$ cat src/rtl/fft_pkg.sv
// Shared types and helpers for the bit-reversal reorder buffer:
// per-bank fill state, index-width helper and index bit mirroring.
package fft_pkg;

  typedef enum logic {
    EMPTY = 1'b0,
    FULL  = 1'b1
  } bank_state_t;

  function automatic int idx_width(input int samples);
    return (samples <= 2) ? 1 : $clog2(samples);
  endfunction

  // Mirror the low nbits of idx (bit 0 becomes bit nbits-1).
  function automatic int bitrev(input int idx, input int nbits);
    int r;
    r = 0;
    for (int i = 0; i < nbits; i++) begin
      r = (r << 1) | ((idx >> i) & 1);
    end
    return r;
  endfunction

endpackage

$ cat src/rtl/reorder_bank.sv
// One SAMPLES x WIDTH frame buffer: synchronous indexed write,
// combinational indexed read.
module reorder_bank
  import fft_pkg::*;
#(
  parameter int SAMPLES = 4,
  parameter int WIDTH   = 3
) (
  input  logic                          clk,
  input  logic                          wr_en,
  input  logic [idx_width(SAMPLES)-1:0] wr_idx,
  input  logic [WIDTH-1:0]              wr_data,
  input  logic [idx_width(SAMPLES)-1:0] rd_idx,
  output logic [WIDTH-1:0]              rd_data
);

  logic [WIDTH-1:0] mem_reg [SAMPLES];

  always_ff @(posedge clk) begin
    if (wr_en) begin
      mem_reg[wr_idx] <= wr_data;
    end
  end

  assign rd_data = mem_reg[rd_idx];

endmodule

$ cat src/rtl/bit_reverse_reorder.sv
// Ping-pong frame buffer that drains each frame in bit-reversed index order.
// Optional BIT_REVERSE_NATURAL_MODE_EN adds a per-frame natural-order drain.
module bit_reverse_reorder
  import fft_pkg::*;
#(
  parameter int SAMPLES = 4,
  parameter int WIDTH   = 3
) (
  input  logic             clk,
  input  logic             rst,
`ifdef BIT_REVERSE_NATURAL_MODE_EN
  input  logic             natural_mode,
`endif
  input  logic [WIDTH-1:0] in_data,
  input  logic             in_valid,
  output logic             in_ready,
  output logic [WIDTH-1:0] out_data,
  output logic             out_valid,
  input  logic             out_ready,
  output logic             out_last
);

  localparam int IW = idx_width(SAMPLES);
  localparam logic [IW-1:0] LAST_IDX = IW'(SAMPLES - 1);

  logic [IW-1:0]    wr_idx_reg;
  logic [IW-1:0]    rd_idx_reg;
  logic             wr_bank_reg;
  logic             rd_bank_reg;
  logic [1:0]       full_vec;
  logic [1:0]       nat_vec;
  logic [IW-1:0]    rev_idx;
  logic [IW-1:0]    rd_addr;
  logic [WIDTH-1:0] bank_rd_data [2];
  logic             in_xfer;
  logic             out_xfer;

  // Handshake outputs depend only on registered bank state.
  assign in_ready  = !full_vec[wr_bank_reg];
  assign out_valid = full_vec[rd_bank_reg];
  assign out_last  = out_valid && (rd_idx_reg == LAST_IDX);
  assign in_xfer   = in_valid && in_ready;
  assign out_xfer  = out_valid && out_ready;

  assign rev_idx  = IW'(bitrev(int'(rd_idx_reg), IW));
  assign rd_addr  = nat_vec[rd_bank_reg] ? rd_idx_reg : rev_idx;
  assign out_data = bank_rd_data[rd_bank_reg];

  always_ff @(posedge clk) begin
    if (rst) begin
      wr_idx_reg  <= '0;
      rd_idx_reg  <= '0;
      wr_bank_reg <= 1'b0;
      rd_bank_reg <= 1'b0;
    end else begin
      if (in_xfer) begin
        wr_idx_reg <= (wr_idx_reg == LAST_IDX) ? '0 : wr_idx_reg + IW'(1);
        if (wr_idx_reg == LAST_IDX) begin
          wr_bank_reg <= !wr_bank_reg;
        end
      end
      if (out_xfer) begin
        rd_idx_reg <= out_last ? '0 : rd_idx_reg + IW'(1);
        if (out_last) begin
          rd_bank_reg <= !rd_bank_reg;
        end
      end
    end
  end

  generate
    for (genvar gi = 0; gi < 2; gi++) begin : g_bank
      localparam logic BANK_ID = 1'(gi);

      bank_state_t state_reg;
      logic        nat_reg;
      logic        wr_here;

      assign wr_here      = in_xfer && (wr_bank_reg == BANK_ID);
      assign full_vec[gi] = (state_reg == FULL);

      // A bank is only written while EMPTY and only drained while FULL,
      // so fill and drain never target the same bank on one edge.
      always_ff @(posedge clk) begin
        if (rst) begin
          state_reg <= EMPTY;
        end else if (wr_here && (wr_idx_reg == LAST_IDX)) begin
          state_reg <= FULL;
        end else if (out_xfer && out_last && (rd_bank_reg == BANK_ID)) begin
          state_reg <= EMPTY;
        end
      end

`ifdef BIT_REVERSE_NATURAL_MODE_EN
      always_ff @(posedge clk) begin
        if (rst) begin
          nat_reg <= 1'b0;
        end else if (wr_here && (wr_idx_reg == '0)) begin
          nat_reg <= natural_mode;
        end
      end
`else
      assign nat_reg = 1'b0;
`endif
      assign nat_vec[gi] = nat_reg;

      reorder_bank #(
        .SAMPLES(SAMPLES),
        .WIDTH  (WIDTH)
      ) u_bank (
        .clk    (clk),
        .wr_en  (wr_here),
        .wr_idx (wr_idx_reg),
        .wr_data(in_data),
        .rd_idx (rd_addr),
        .rd_data(bank_rd_data[gi])
      );
    end
  endgenerate

endmodule

$ cat config.mk
export PLATFORM = ihp-sg13g2
export DESIGN_NAME = bit_reverse_reorder
export DESIGN_NICKNAME = d
export VERILOG_FILES = /design/src/rtl/fft_pkg.sv /design/src/rtl/reorder_bank.sv /design/src/rtl/bit_reverse_reorder.sv
export SDC_FILE = /design/constraint.sdc
export NUM_CORES = 1
export LEC_CHECK = 0
export BUFFER_PORTS_ARGS = -buffer_cell sg13g2_buf_4
export CORE_UTILIZATION = 63
export CTS_BUF_LIST = sg13g2_buf_16
export DETAILED_ROUTE_END_ITERATION = 8
export GPL_TIMING_DRIVEN = 0
export HOLD_SLACK_MARGIN = 0.12
export PLACE_DENSITY = 0.86
export SLEW_MARGIN = 5
export SYNTH_ARGS = -nofsm -noshare
export SYNTH_HDL_FRONTEND = slang
export SYNTH_SLANG_ARGS = --single-unit
$ cat constraint.sdc
create_clock -name clk -period 1.3 [get_ports clk]
set_input_delay 0.26 -clock clk [delete_from_list [all_inputs] [get_ports clk]]
set_output_delay 0.26 -clock clk [all_outputs]
set_load 0.02 [all_outputs]
Word-level counts from Yosys, hierarchy flattened. Memory sizes are Yosys's and may differ from the RTL's. Index checks and enable logic that the tools add are counted.

Flip-flop bits (word level): 8. RAM bits: 24. Bits of input ports: 7. Output and inout port bits: 6. Logic and storage cells: 55. Memories kept: 2.

$add $sub $neg: 2. $lt $le $gt $ge: 3. Eq/ne operators: 2. Mux-type cells: 19. Bitwise operators: 4. Reductions and logical operators: 17.

Memory list: g_bank[0].u_bank.mem_reg (words 4, width 3, read ports 1, clocked after Yosys merged registers in 0, wr ports 1, line reorder_bank.sv:17) `logic [WIDTH-1:0] mem_reg [SAMPLES];`; g_bank[1].u_bank.mem_reg (words 4, width 3, read ports 1, clocked after Yosys merged registers in 0, wr ports 1, line reorder_bank.sv:17).

Operator list (count): $mux W1 (13); $logic_and A1 B1 Y1 (10); $mux W3 (3); $mux W2 (3); $add A2 B1 Y2 const B (2); $eq A2 B2 Y1 const B (2); $lt A1 B2 Y1 const B (2); $reduce_and A2 Y1 (2); $reduce_bool A2 Y1 (2); $logic_not A1 Y1 (3); $ge A2 B2 Y1 const B (1); $not A1 Y1 (2); $not A1 Y2 (1); $or A2 B1 Y2 (1).

Longest topological paths before layout. Gate-level depths: netlist (run 1).

Depth after elaboration: 7. Gate-level depth with buffers: 4. Depth with buffers taken out: 3.

Cells and area by module. A second synthesis (run 1) with hierarchy kept.

Cells, all modules: 120. Area total of the unflattened synthesis: 2879.5 µm².

Modules (own cells, without submodules): reorder_bank (times used 2, cells an instance 34, area each 999.7 µm², sequential area each 587.9 µm²); bit_reverse_reorder (times used 1, cells an instance 52, area each 880.0 µm², sequential area each 391.9 µm²).

Worst setup path after synthesis (run 1). Ideal clock, no wire load.

Path kind: flip-flop to output port. From: register rd_idx_reg[1]. To: output port out_data[0]. Data arrival time: 0.692 ns. Required time: 1.040 ns. Setup slack: 0.348 ns. Stages on the path, launching flop included: 4. Buffers on the path: 1. Cells stage by stage: dfrbpq_1 > buf_4 > mux4_1 > mux2_1.

Word-level cells in the longest chain between the ends: 6. Elaborated cells on any way between the ends: 7. Those cells by class: mux: 4; bitwise: 1; memory: 2.

Ends and longest elaborated chain: from (decl) (line bit_reverse_reorder.sv:27) `logic [IW-1:0] rd_idx_reg;`; from (signal assigned) (line bit_reverse_reorder.sv:63) `rd_idx_reg <= out_last ? '0 : rd_idx_reg + IW'(1);`; $or A2 B1 Y2 (line fft_pkg.sv:19) `r = (r << 1) | ((idx >> i) & 1);`; $mux W2 * (line bit_reverse_reorder.sv:46) `assign rd_addr = nat_vec[rd_bank_reg] ? rd_idx_reg : rev_idx;`; $mem_v2 Z4 W3; $mux W3 (implied by the code) * (3 in series) (line bit_reverse_reorder.sv:47) `assign out_data = bank_rd_data[rd_bank_reg];`; to (decl) (line bit_reverse_reorder.sv:17) `output logic [WIDTH-1:0] out_data,`.

Every way passes the cells marked *; elsewhere a longest branch is shown, timed or not. The select of a mux whose other input is x is not followed.

Worst setup path in the final report (run 1).
From: register rd_idx_reg[1]. To: output port out_data[1].

Same word-level chain as after synthesis.

==> run summary, run 1 <==
A synthesized cell averages between 20 and 25 sq um. STA classifies the critical path startpoint as a register. The cell count after placement is approximately 170. The slew at the pin closest to its max-slew limit is between 0.2 and 0.3 ns.

Clock-pin slew was measured on the worst setup and hold paths at roughly 0.020 ns. The number of fillers in the final layout is between 100 and 150. The post-cts hold buffer count is 0. The share of final-layout standard cells stronger than drive strength 1 came out at 23.03%. The clock latency on the worst-skew pair is between 0.15 and 0.2 ns. The initial core utilization is 67.00%.

The count of inserted tapcells is 0. The final count of negative-setup-slack endpoints came out at 0. The clock buffer count from CTS came out at 9. The number of search-and-repair iterations in the first detailed-routing pass is 4.

The routed wire length on Metal4 came out at 221 microns. The post-synthesis register bit count came out at 32. The number of global-route vias before repair is between 1000 and 1500. The register with the most flip-flops in the layout has 24 of them.

In the global route stage, overall resource usage came out at 6.807%. Setup repair after global routing left no endpoint under its margin. The number of top-level pins is 13. The worst path in the final design needs a cycle of 1.250 ns, including I/O delays and setup. The routed wire length per instance is between 20 and 30 microns. The finished cells cover between 0.003 and 0.004 sq mm. The share of synthesized area occupied by flip-flops and latches is between 50 and 60%. The site row count is 17. At the placement stage, the worst setup path has a slack of -0.06886 ns. Across the routed clock network, the largest skew measured is approximately 0.0044 ns. The die covers about 0.011 sq mm.

The largest net degree at the start of global routing is 9. The count of buffers inserted at the top-level ports is 12. The max-fanout violation count came out at 0. The worst setup path category is register to output port. The number of endpoints with negative hold slack in the final report came out at 0. Static timing analysis puts the maximum clock frequency at around 800 MHz. The wire-length estimate of the detail-placed layout is approximately 3.3 mm.

The die height came out at 103.0 microns. TritonCTS built the clock tree. The distinct cell type count of the synthesized netlist is 23. The global-route wire length before repair is 7.840 mm.

Measured on the finished design, the core utilization comes to slightly below 90%. The max-slew violation total from the final report was 0. Summing all multi-input logic gate instances after layout gives 0.001225 sq mm. The total length of routed wires is just over 5 mm.

Once layout is complete, the cells apart from fillers number about 180. The remaining routing DRC violations came out at 0. The total clock sinks came out at 32. The post-synthesis cell count is 121. The flow ran to the end, and the final reports show no timing, DRC or antenna violations. The maximum count of clock buffers along a single path is 2. The power per cell area came out at about 820 mW/mm^2. IR analysis of the VDD net gives a maximum drop of between 3 and 4 mV. The global placer's final weighted congestion came out at 0.4509. The post-synthesis to final-layout area growth came out at 30.82%.

The die width came out at ~100 microns. The sum of routed wire segments on Metal2 came out at a little under 3 mm. The number of warning messages in the yosys log is 1. Traced cell by cell, the critical path runs through buf_8, buf_16, mux4_1, mux2_1, buf_4.

The leakage power came out at roughly 74 nW. The vias after detailed routing is around 1100. On the critical path the largest part of the delay comes from multiplexers.

The cell area after placement came out at between 0.003 and 0.004 sq mm. The largest individual stage delay along the critical path comes from the cell sg13g2_mux4_1. CTS placed an instance of sg13g2_buf_16 at the clock tree root. The longest individual stage delay on the worst path is 0.24 ns. The number of nets in the finished design came out at between 150 and 200. The initial antenna violation count is 0. The relative slew slack came out at between 80% and 90%. Using the TritonRoute via totals, the vias-per-cell ratio works out to roughly 6.3. The total global routing overflow came out at 0.

The total standard cell area after synthesis came out at roughly 0.0029 sq mm. The ratio of final minimum period to clock period came out at between 90% and 100%. The critical path contains buffers and inverters numbering 3 combined. The worst path required time is roughly 1.0 ns. The number of diodes came out at 0. The worst setup path is captured at an output port. The number of violations reported at the end of detailed-routing iteration 0 came out at 59. In this run the remaining antenna-violating nets after routing total 0.

The number of violations of the max-capacitance limit came out at 0. The depth of the CTS H-tree came out at 3. The sequential standard cell area came out at about 0.0016 sq mm. In this run the worst path has a maximum fanout of 8.

In this run the standard cell core region covers 0.004349 sq mm. The kind of path behind the tightest hold check is input pin to register. Data on the critical path arrives at its endpoint at 0.99 ns. The length of routed Metal3 wiring came out at 2.072 mm. The worst setup slack after layout is 0.04969 ns.
-- cell families after synthesis --
family | Yosys count | share of synthesized area (%)
simple gates | 25 | 11.08
buf+inv | 13 | 3.985
flops | 32 | 53.80
mux | 35 | 25.97
compound gates | 15 | 4.919
other cells | 1 | 0.2491
-- metal layers --
| layer | GRT usage [%] | vias up | share of wire, % |
|---|---|---|---|
| Metal5 | 0 | - | 0 |
| Metal4 | 0 | 0 | 4.3 |
| Metal3 | 9.711 | 37 | 40 |
| Metal2 | 18.74 | 532 | 56 |
| Metal1 | - | 556 | - |
-- path summary, 6_finish.rpt --
path | start | endpoint | slack (ns) | cells past startpoint
max | rd_idx_reg[1] | out_data[1] | 0.05 | 5
min | rst | g_bank[1].state_reg | 0.27 | 2
max reg2reg | wr_bank_reg | g_bank[1].u_bank.mem_reg[3][2] | 0.21 | 5
min reg2reg | g_bank[0].u_bank.mem_reg[2][0] | g_bank[0].u_bank.mem_reg[2][0] | 0.32 | 1
-- stage by stage --
| stage | hold WS (ns) | setup TNS, ns | power [mW] |
|---|---|---|---|
| after floorplan | 0.2985 | 0 | 1.686 |
| after CTS | 0.2608 | 0 | 3.114 |
| after detailed placement | 0.3107 | -0.1873 | 1.763 |
| final | 0.2704 | 0 | 3.115 |
| after global routing | 0.2654 | 0 | 3.204 |
| after global placement | 0.3081 | 0 | 1.748 |
-- cell usage after synthesis --
cell type,instances,area [sq um]
sg13g2_a21oi_1,7,63.50
sg13g2_nand4_1,1,10.89
sg13g2_mux4_1,6,228.6
sg13g2_nand3_1,3,27.22
sg13g2_mux2_2,1,19.96
sg13g2_nand2_1,2,14.52
sg13g2_or3_1,3,38.10
sg13g2_buf_8,1,23.59
sg13g2_a21o_1,2,25.40
sg13g2_nor3_2,6,97.98
sg13g2_nand2b_2,1,14.52
sg13g2_and2_1,1,9.072
sg13g2_o21ai_1,6,54.43
sg13g2_dfrbpq_1,32,1568
sg13g2_nand2_2,1,10.89
sg13g2_nand3b_1,1,12.70
sg13g2_buf_4,3,43.55
sg13g2_mux2_1,28,508.0
sg13g2_nor4_2,2,43.55
sg13g2_and3_1,2,25.40
sg13g2_tiehi,1,7.258
sg13g2_nand2b_1,2,18.14
sg13g2_inv_1,9,48.99
-- layout by cell type, fill, tap and decap left out --
cell type / count
sg13g2_dfrbpq_1: 32
sg13g2_tiehi: 32
sg13g2_mux2_1: 27
sg13g2_buf_4: 14
sg13g2_buf_16: 10
sg13g2_inv_1: 9
sg13g2_a21oi_1: 7
sg13g2_mux4_1: 6
sg13g2_nor3_2: 6
sg13g2_o21ai_1: 6
sg13g2_nand3_1: 3
sg13g2_or3_1: 3
sg13g2_buf_2: 3
sg13g2_mux2_2: 2
sg13g2_buf_8: 2
sg13g2_and3_1: 2
sg13g2_a21o_1: 2
sg13g2_nor4_2: 2
sg13g2_nand2b_1: 2
sg13g2_nand2_1: 2
sg13g2_nand2b_2: 1
sg13g2_nand2_2: 1
sg13g2_and2_1: 1
sg13g2_nand4_1: 1
sg13g2_nand3b_1: 1
sg13g2_buf_1: 1
-- cell type report --
cell class | instances | area share, %
multi-input combinational | 75 | 32.13
inverter | 9 | 1.285
timing repair buffer | 17 | 6.664
clock buffer | 9 | 10.71
buffer | 4 | 1.999
tie | 32 | 6.092
sequential | 32 | 41.12
-- report_power, final --
part | internal (mW) | switching, mW
Clock | 1.00 | 0.346
Combinational | 0.130 | 0.0866
Sequential | 1.50 | 0.0490
Total | 2.63 | 0.481
-- repair_timing --
| item | in CTS | in global routing |
|---|---|---|
| gates resized for setup | 6 | 3 |
| setup endpoints to repair | 4 | 4 |
| cloned | 0 | 0 |
| setup buffers | 0 | 1 |
No activity file was read; power rests on OpenSTA's default activity.
==> run 2: changes to the inputs <==
Settings changed: ABC_AREA set to 1, CORE_UTILIZATION 63 to 62, PLACE_DENSITY 0.86 to 0.85.
==> run 2 against run 1 <==
Compared with the run above: combinational power increased by 18%; critical path depth is 3 higher; die area is 1.4% lower; first-iteration DRC count grew 29%; flip-flop and latch count did not move; core utilization is essentially flat; largest cell class unchanged; cell count grew 34%.
==> run summary, run 2 <==
Leaving out fill and tap cells, the most frequent cell in the layout is sg13g2_tiehi. The maximum count of clock buffers along a single path came out at 2. The share of synthesized area occupied by flip-flops and latches is approximately 56%. The slowest stage of the critical path is the sg13g2_dfrbpq_2 cell. The critical path in this run is classified as register to output port. The cell area after placement is 0.003215 sq mm. Sorting the synthesized cells by area gives the leading types as sg13g2_dfrbpq_1 56%, sg13g2_o21ai_1 8.1%, sg13g2_nand2_1 7.2%, sg13g2_a21oi_1 6.8%, sg13g2_inv_1 4.1%. In the post-synthesis netlist, the cell with the most instances is sg13g2_dfrbpq_1. The leakage power came out at 68.86 nW. The critical path runs through a total of 8 cells.

The global placer's final weighted congestion is approximately 0.46. The highest clock rate is 802.1 MHz. The library cells used most frequently in the layout, excluding fill and tap cells, are 32 x sg13g2_tiehi, 30 x sg13g2_dfrbpq_1, 27 x sg13g2_nand2_1, 25 x sg13g2_o21ai_1, 20 x sg13g2_a21oi_1. The initialized floorplan defines 17 standard-cell rows.

Entering global routing, the biggest net connects 9 pins. Summing over every cut layer, the via total after detailed routing is ~1400. The die height is roughly 100 microns.

The ratio of final minimum period to clock period is approximately 96%. Of the post-synthesis cell area, the dominant cell type holds between 50% and 60%. The count of buffer and inverter cells on the critical path came out at 4.

In the routed design, unresolved DRC markers number 0. The clock tree from TritonCTS is done. The parity-gate share of the synthesized area counting xor and xnor cells came out at 0%. The count of inserted tapcells came out at 0. The data arrival time of the critical path came out at slightly below 1 ns. Across the routed clock network, the largest skew measured is around 0.0043 ns. The depth of the CTS H-tree came out at 3. The simple-gate portion of the synthesized area is between 20% and 30%. The tree is rooted in a sg13g2_buf_16. The longest individual stage delay on the worst path came out at roughly 0.19 ns. The distinct cell type count of the synthesized netlist came out at 20. The number of nets in the finished design is 248. The dominant synthesized flop cell is sg13g2_dfrbpq_1.

For this run, the number of Yosys warnings is 1. In this run the tool buffered the top-level ports with 12 buffer cells. The number of fillers in the final layout came out at 126. Summed over all instances, the cell type with the most area after synthesis is sg13g2_dfrbpq_1. Setup violations remaining at the end of the flow were counted as 0.

The worst path required time came out at between 1 and 1.5 ns. In this run the critical register-to-register path is captured at rd_idx_reg[1]. Traced cell by cell, the critical path runs through buf_8, buf_8, inv_2, o21ai_1, a21oi_1, nor3_1, nor2_1, buf_4. 13 I/O pins were placed. Clock-pin slew was measured on the worst setup and hold paths at around 0.02 ns. The source of the critical timing path is rd_idx_reg[1]. The residual antenna-violating net count after detailed routing is 0. The die covers 0.01047 sq mm. The number of endpoints with negative hold slack in the final report came out at 0. The max-slew violation total from the final report came out at 0. The kind of path behind the tightest hold check is input pin to register. The total global routing overflow is 0.

Each instance of the synthesized netlist takes up on average around 16 sq um. Setup repair after global routing could not meet its margin everywhere. The total clock sinks is 32. The multiplexer fraction of the synthesized cell area is 0%. The total standard cell area after synthesis came out at between 0.002 and 0.003 sq mm. The power per cell area is 848.8 mW/mm^2.

The peak fanout along the critical path is 8. The initial antenna violation count came out at 0. After synthesis, the largest family of logic cells by area is simple AND/OR/NAND/NOR gates.

The worst-case reg-to-reg path depth is 6. The number of global-route vias before repair is roughly 1400. The repair_antennas step left the layout with diodes totalling 0.

Global routing consumed, over all layers together, slightly above 8% of the routing resources. Dividing the detail-routed wire length by the instance count gives 24.35 microns. The final core utilization came out at between 80 and 90%. The register with the most flip-flops in the layout has 24 of them.

In this run the horizontal extent of the chip is between 100 and 150 microns. STA classifies the critical path endpoint as an output port. The number of search-and-repair iterations in the first detailed-routing pass came out at 4. At the pin with the least slew margin, the transition time is 0.2755 ns.

The worst setup path is launched from a register. The share of final-layout standard cells stronger than drive strength 1 is about a fifth. The largest voltage drop on the vdd net came out at 10.41 mV.

The worst register-to-register path has a setup slack of about 0.22 ns. The post-synthesis to final-layout area growth is 33.79%. The library cell appearing most often on the critical path is sg13g2_buf_8.

The floorplan core area came out at between 0.004 and 0.005 sq mm. In this design, the largest share of critical-path delay is due to buffers and inverters. After technology mapping, the gate count stands at 180. The startpoint of the worst-slack reg-to-reg timing path is rd_bank_reg.

The number of violations of the max-capacitance limit is 0. Sorting the synthesized cells by how often they occur yields 32 x sg13g2_dfrbpq_1, 28 x sg13g2_nand2_1, 25 x sg13g2_o21ai_1. The global-route wire length before repair came out at approximately 9.1 mm. The via density per instance is just under 6. The detailed router finished its first iteration with 76 violations. The half-perimeter wire length after placement is 3.674 mm. The total length of routed wires is ~5.8 mm.

The post-synthesis compound-gate area fraction is roughly 18%. The sum of negative setup slack came out at 0 ns. The max-fanout violation count is 0. The run finished with clean final reports. The final-layout worst hold slack came out at about 0.26 ns.

The initial core utilization is around 66%. The post-synthesis register bit count is 32. The total power is 3.189 mW. The later pin in the worst-skew pair is clocked with a latency of approximately 0.16 ns. The relative slew slack came out at between 80% and 90%.

The critical path ends at out_data[0]. The clock buffer count from CTS came out at 9. The final critical delay including setup and external delays is between 1 and 1.5 ns. The cell area after layout is 0.003758 sq mm.
[run 2: logic make-up (layout without fill, tap and decap cells)]
| logic type | after synthesis | in the layout |
|---|---|---|
| buf+inv | 25 | 53 |
| simple gates | 70 | 70 |
| compound gates | 52 | 52 |
| other cells | 1 | 32 |
| flops | 32 | 32 |
[run 2: timing repair]
action,in CTS,in global routing
setup buffers,2,4
setup endpoints to repair,3,3
gates resized for setup,12,5
hold buffers,0,0
pin swaps,2,4
[run 2: through the flow]
| stage | cells | setup WS, ns |
|---|---|---|
| 3_3_place_gp | 223 | 0.08179 |
| 4_1_cts | 235 | 0.0009076 |
| 2_1_floorplan | 211 | 0.2960 |
| 5_1_grt | 239 | -0.02393 |
| 6_report | 239 | 0.05321 |
| 3_5_place_dp | 224 | 0.05133 |
[run 2: area by class of cell]
cell class | instances | area [sq um] | share of cell area [%]
plain buffers | 1 | 23.59 | 0.6277
clock buffers | 9 | 408.2 | 10.86
inverters | 24 | 145.2 | 3.863
multi-input cells | 122 | 1127 | 29.99
flip-flops and latches | 32 | 1571 | 41.82
tie cells | 32 | 232.2 | 6.181
repair buffers | 19 | 250.4 | 6.663
[run 2: power breakdown]
group	switching [mW]	internal, mW
sequential	0.0564	1.54
clock	0.341	1.00
combinational	0.143	0.111
[run 2: metal layers]
| metal | vias to the layer above | wire [microns] | global-route usage [%] |
|---|---|---|---|
| Metal4 | 0 | 467 | 0.6095 |
| Metal1 | 712 | - | - |
| Metal5 | - | 0 | 0 |
| Metal2 | 644 | 3203 | 23.30 |
| Metal3 | 66 | 2150 | 10.24 |
[run 2: worst reg2reg max path, stage delays in order, from the launching register on]
cell             delay [ns]
sg13g2_dfrbpq_1        0.23
sg13g2_inv_1           0.15
sg13g2_nand2_1         0.12
sg13g2_nand2_1         0.13
sg13g2_and3_1          0.17
sg13g2_nor2_1          0.07
sg13g2_nor3_1          0.08
[run 2: worst min path at each step]
stage	slack [ns]	depth (start not counted)	to	startpoint
2_1_floorplan	0.27	2	g_bank[0].u_bank.mem_reg[2][1]	g_bank[0].u_bank.mem_reg[2][1]
3_3_place_gp	0.28	2	g_bank[0].u_bank.mem_reg[2][1]	g_bank[0].u_bank.mem_reg[2][1]
3_5_place_dp	0.28	2	g_bank[0].u_bank.mem_reg[0][2]	g_bank[0].u_bank.mem_reg[0][2]
4_1_cts	0.25	2	rd_bank_reg	rst
5_1_grt	0.25	2	rd_bank_reg	rst
6_report	0.26	2	rd_bank_reg	rst
==> run 3: changes to the inputs <==
Settings changed: MAX_ROUTING_LAYER set to Metal4.
==> run 3 against run 2 <==
Compared with the run above: non-clock buffer count stayed put; core utilization unchanged; first-iteration DRC count rose by 25%; count of clock-buffer cells in the layout is the same; combinational power about the same; flip-flop and latch count unchanged; fmax decreased by 0.11%; sequential power about the same; critical endpoint is now out_data[1]; largest power group unchanged.
==> run summary, run 3 (same netlist as run 2, synthesis figures left out) <==
The flow ran to the end, and the final reports show no timing, DRC or antenna violations. The clock network fraction of total power came out at a little over two fifths. The total length of routed wires came out at between 5 and 6 mm. Leaving out fill and tap cells, the most frequent cell in the layout is sg13g2_tiehi. The number of violations of the max-capacitance limit is 0.

Cell internal power was estimated by the tool at approximately 2.6 mW. The post-cts hold buffer count is 0. The end point of the worst hold path is rd_bank_reg. The library cells used most frequently in the layout, excluding fill and tap cells, are 32 x sg13g2_tiehi, 30 x sg13g2_dfrbpq_1, 27 x sg13g2_nand2_1, 25 x sg13g2_o21ai_1, 20 x sg13g2_a21oi_1. After detailed routing, the average wire length per cell comes to approximately 24 microns. The count of inserted tapcells is 0. The final count of negative-setup-slack endpoints is 0. Derived from the worst setup path, the maximum achievable clock frequency is about 800 MHz. The initial antenna violation count came to 0. The flip-flop count of the largest register, all copies and words added is 24. The slew at the pin closest to its max-slew limit came out at about 0.28 ns. The via density per instance came out at ~6. The remaining routing DRC violations came out at 0. STA puts the critical path data arrival time at ~0.99 ns. The worst-case setup slack after placement came out at roughly 0.051 ns. The clock latency on the worst-skew pair is roughly 0.16 ns.

The relative slew slack is approximately nine tenths. In the global route stage, overall resource usage came out at roughly 11%. The longest clock path from root to sink contains 2 buffers. The switching power came out at between 500 and 600 uW.

The global-route wire length before repair came out at 9.158 mm. Across the routed clock network, the largest skew measured is around 0.0045 ns. The count of buffers inserted at the top-level ports is 12.

Measured along the x axis, the die boundary spans approximately 100 microns. The number of global-route vias before repair is ~1400. Entering global routing, the biggest net connects 9 pins. After the last flow step, the layout net total stands at around 250. The depth of the CTS H-tree came out at 3. The total power came out at approximately 3.2 mW. Buffers inserted during clock tree synthesis total 9. Of all nets on the critical path, the largest fanout is 8.

The initial core utilization is about two thirds. The max-slew violation total from the final report is 0. The critical register-to-register path endpoint is rd_idx_reg[1]. The share of final-layout standard cells stronger than drive strength 1 came out at between 10% and 20%. The number of top-level pins is 13.

Setup slack on the worst reg-to-reg path comes out at 0.22 ns. The half-perimeter wire length after placement came out at about 3.7 mm. Setup repair after global routing could not meet its margin everywhere. The clock tree from TritonCTS is done.

The worst setup path category is register to output port. For this run, the detailed router's first-pass iteration total came to 4. The fraction of power consumed by combinational cells is ~8%. The clock drives 32 sinks. The global placer's final weighted congestion came out at approximately 0.56. The final critical delay including setup and external delays came out at roughly 1.2 ns. The leakage power came out at just under 70 nW. For the worst flop-to-flop path, the logic depth is 6. The max-fanout violation count is 0. The hold-critical path depth is 2.

In this run the standard cell core region covers between 0.004 and 0.005 sq mm. The residual antenna-violating net count after detailed routing came out at 0. The worst path required time is around 1.0 ns. After layout, the worst setup slack is 0.05178 ns.

Registers are responsible for around half of the overall power. In this run the worst hold path is classified as input pin to register. The share of total power consumed by net switching came out at 17.00%.

The post-synthesis to final-layout area growth came out at 33.79%. The power per cell area is ~850 mW/mm^2. The category of the worst setup path capture point is an output port. Across all layers, the routed design uses around 1400 vias.

The area of the die came out at ~0.010 sq mm. The largest voltage drop on the vdd net is around 10 mV. The total global routing overflow came out at 0. In this run the core area contains 17 standard-cell rows. After clock tree synthesis, the clock-pin slew on the worst setup and hold paths is 0.02 ns. The number of violations reported at the end of detailed-routing iteration 0 is 95.

The launch point of the worst hold path is rst. The clock root buffer is sg13g2_buf_16. The number of endpoints with negative hold slack in the final report is 0. The number of diodes is 0. The worst register-to-register path begins at rd_bank_reg. In this run the vertical extent of the chip is 102.3 microns. STA classifies the critical path startpoint as a register. The ratio of final minimum period to clock period is between 90% and 100%.
run 3: worst max-delay path by stage:
stage          slack, ns  cells after the start           to           from
2_1_floorplan       0.30                      6  out_data[2]  rd_idx_reg[0]
3_3_place_gp        0.08                      7  out_data[2]  rd_idx_reg[0]
3_5_place_dp        0.05                      7  out_data[2]  rd_idx_reg[0]
4_1_cts           0.0009                      7  out_data[2]  rd_idx_reg[0]
5_1_grt            -0.02                      8  out_data[1]  rd_idx_reg[1]
6_report            0.05                      8  out_data[1]  rd_idx_reg[1]
run 3: area by class of cell:
type                            instances  area (sq um)
Buffer                                  1         23.59
Clock buffer                            9         408.2
Fill cell                             126         529.8
Inverter                               24         145.2
Multi-Input combinational cell        122          1127
Sequential cell                        32          1571
Tie cell                               32         232.2
Timing Repair Buffer                   19         250.4
run 3: power groups by stage:
stage | logic, mW | clock network [mW] | registers (mW)
6_report | 0.254 | 1.34 | 1.59
5_1_grt | 0.283 | 1.39 | 1.60
4_1_cts | 0.246 | 1.35 | 1.59
3_5_place_dp | 0.230 | 0 | 1.59
3_3_place_gp | 0.219 | 0 | 1.59
2_1_floorplan | 0.160 | 0 | 1.58
run 3: per-stage QoR:
step	TNS, ns	instance area [sq um]	instances	util [%]	hold slack, ns
final	0	3758	239	87.64	0.2549
after global routing	-0.04055	3758	239	87.64	0.2542
after CTS	0	3687	235	85.99	0.2484
after detailed placement	0	3215	224	74.99	0.2826
after global placement	0	3208	223	74.82	0.2762
after floorplan	0	3034	211	-	0.2658
run 3: layer usage:
| metal | vias up | global-route usage [%] | wire length [microns] |
|---|---|---|---|
| Metal1 | 713 | - | - |
| Metal2 | 637 | 23.25 | 3397 |
| Metal3 | 56 | 10.31 | 2161 |
| Metal4 | 0 | 0.6095 | 248 |
| Metal5 | - | - | 0 |
run 3: repair_timing:
action | in CTS | in global routing
pin swaps | 2 | 4
setup endpoints to repair | 3 | 3
setup buffers | 2 | 4
cloned | 0 | 0
resized for setup | 12 | 5
run 3: worst max-delay path: stages, from the launching register on:
cell             delay [ns]
sg13g2_dfrbpq_2        0.20
sg13g2_buf_8           0.08
sg13g2_buf_8           0.07
sg13g2_inv_2           0.04
sg13g2_o21ai_1         0.11
sg13g2_a21oi_2         0.06
sg13g2_nor3_2          0.12
sg13g2_nor2_2          0.06
sg13g2_buf_4           0.09
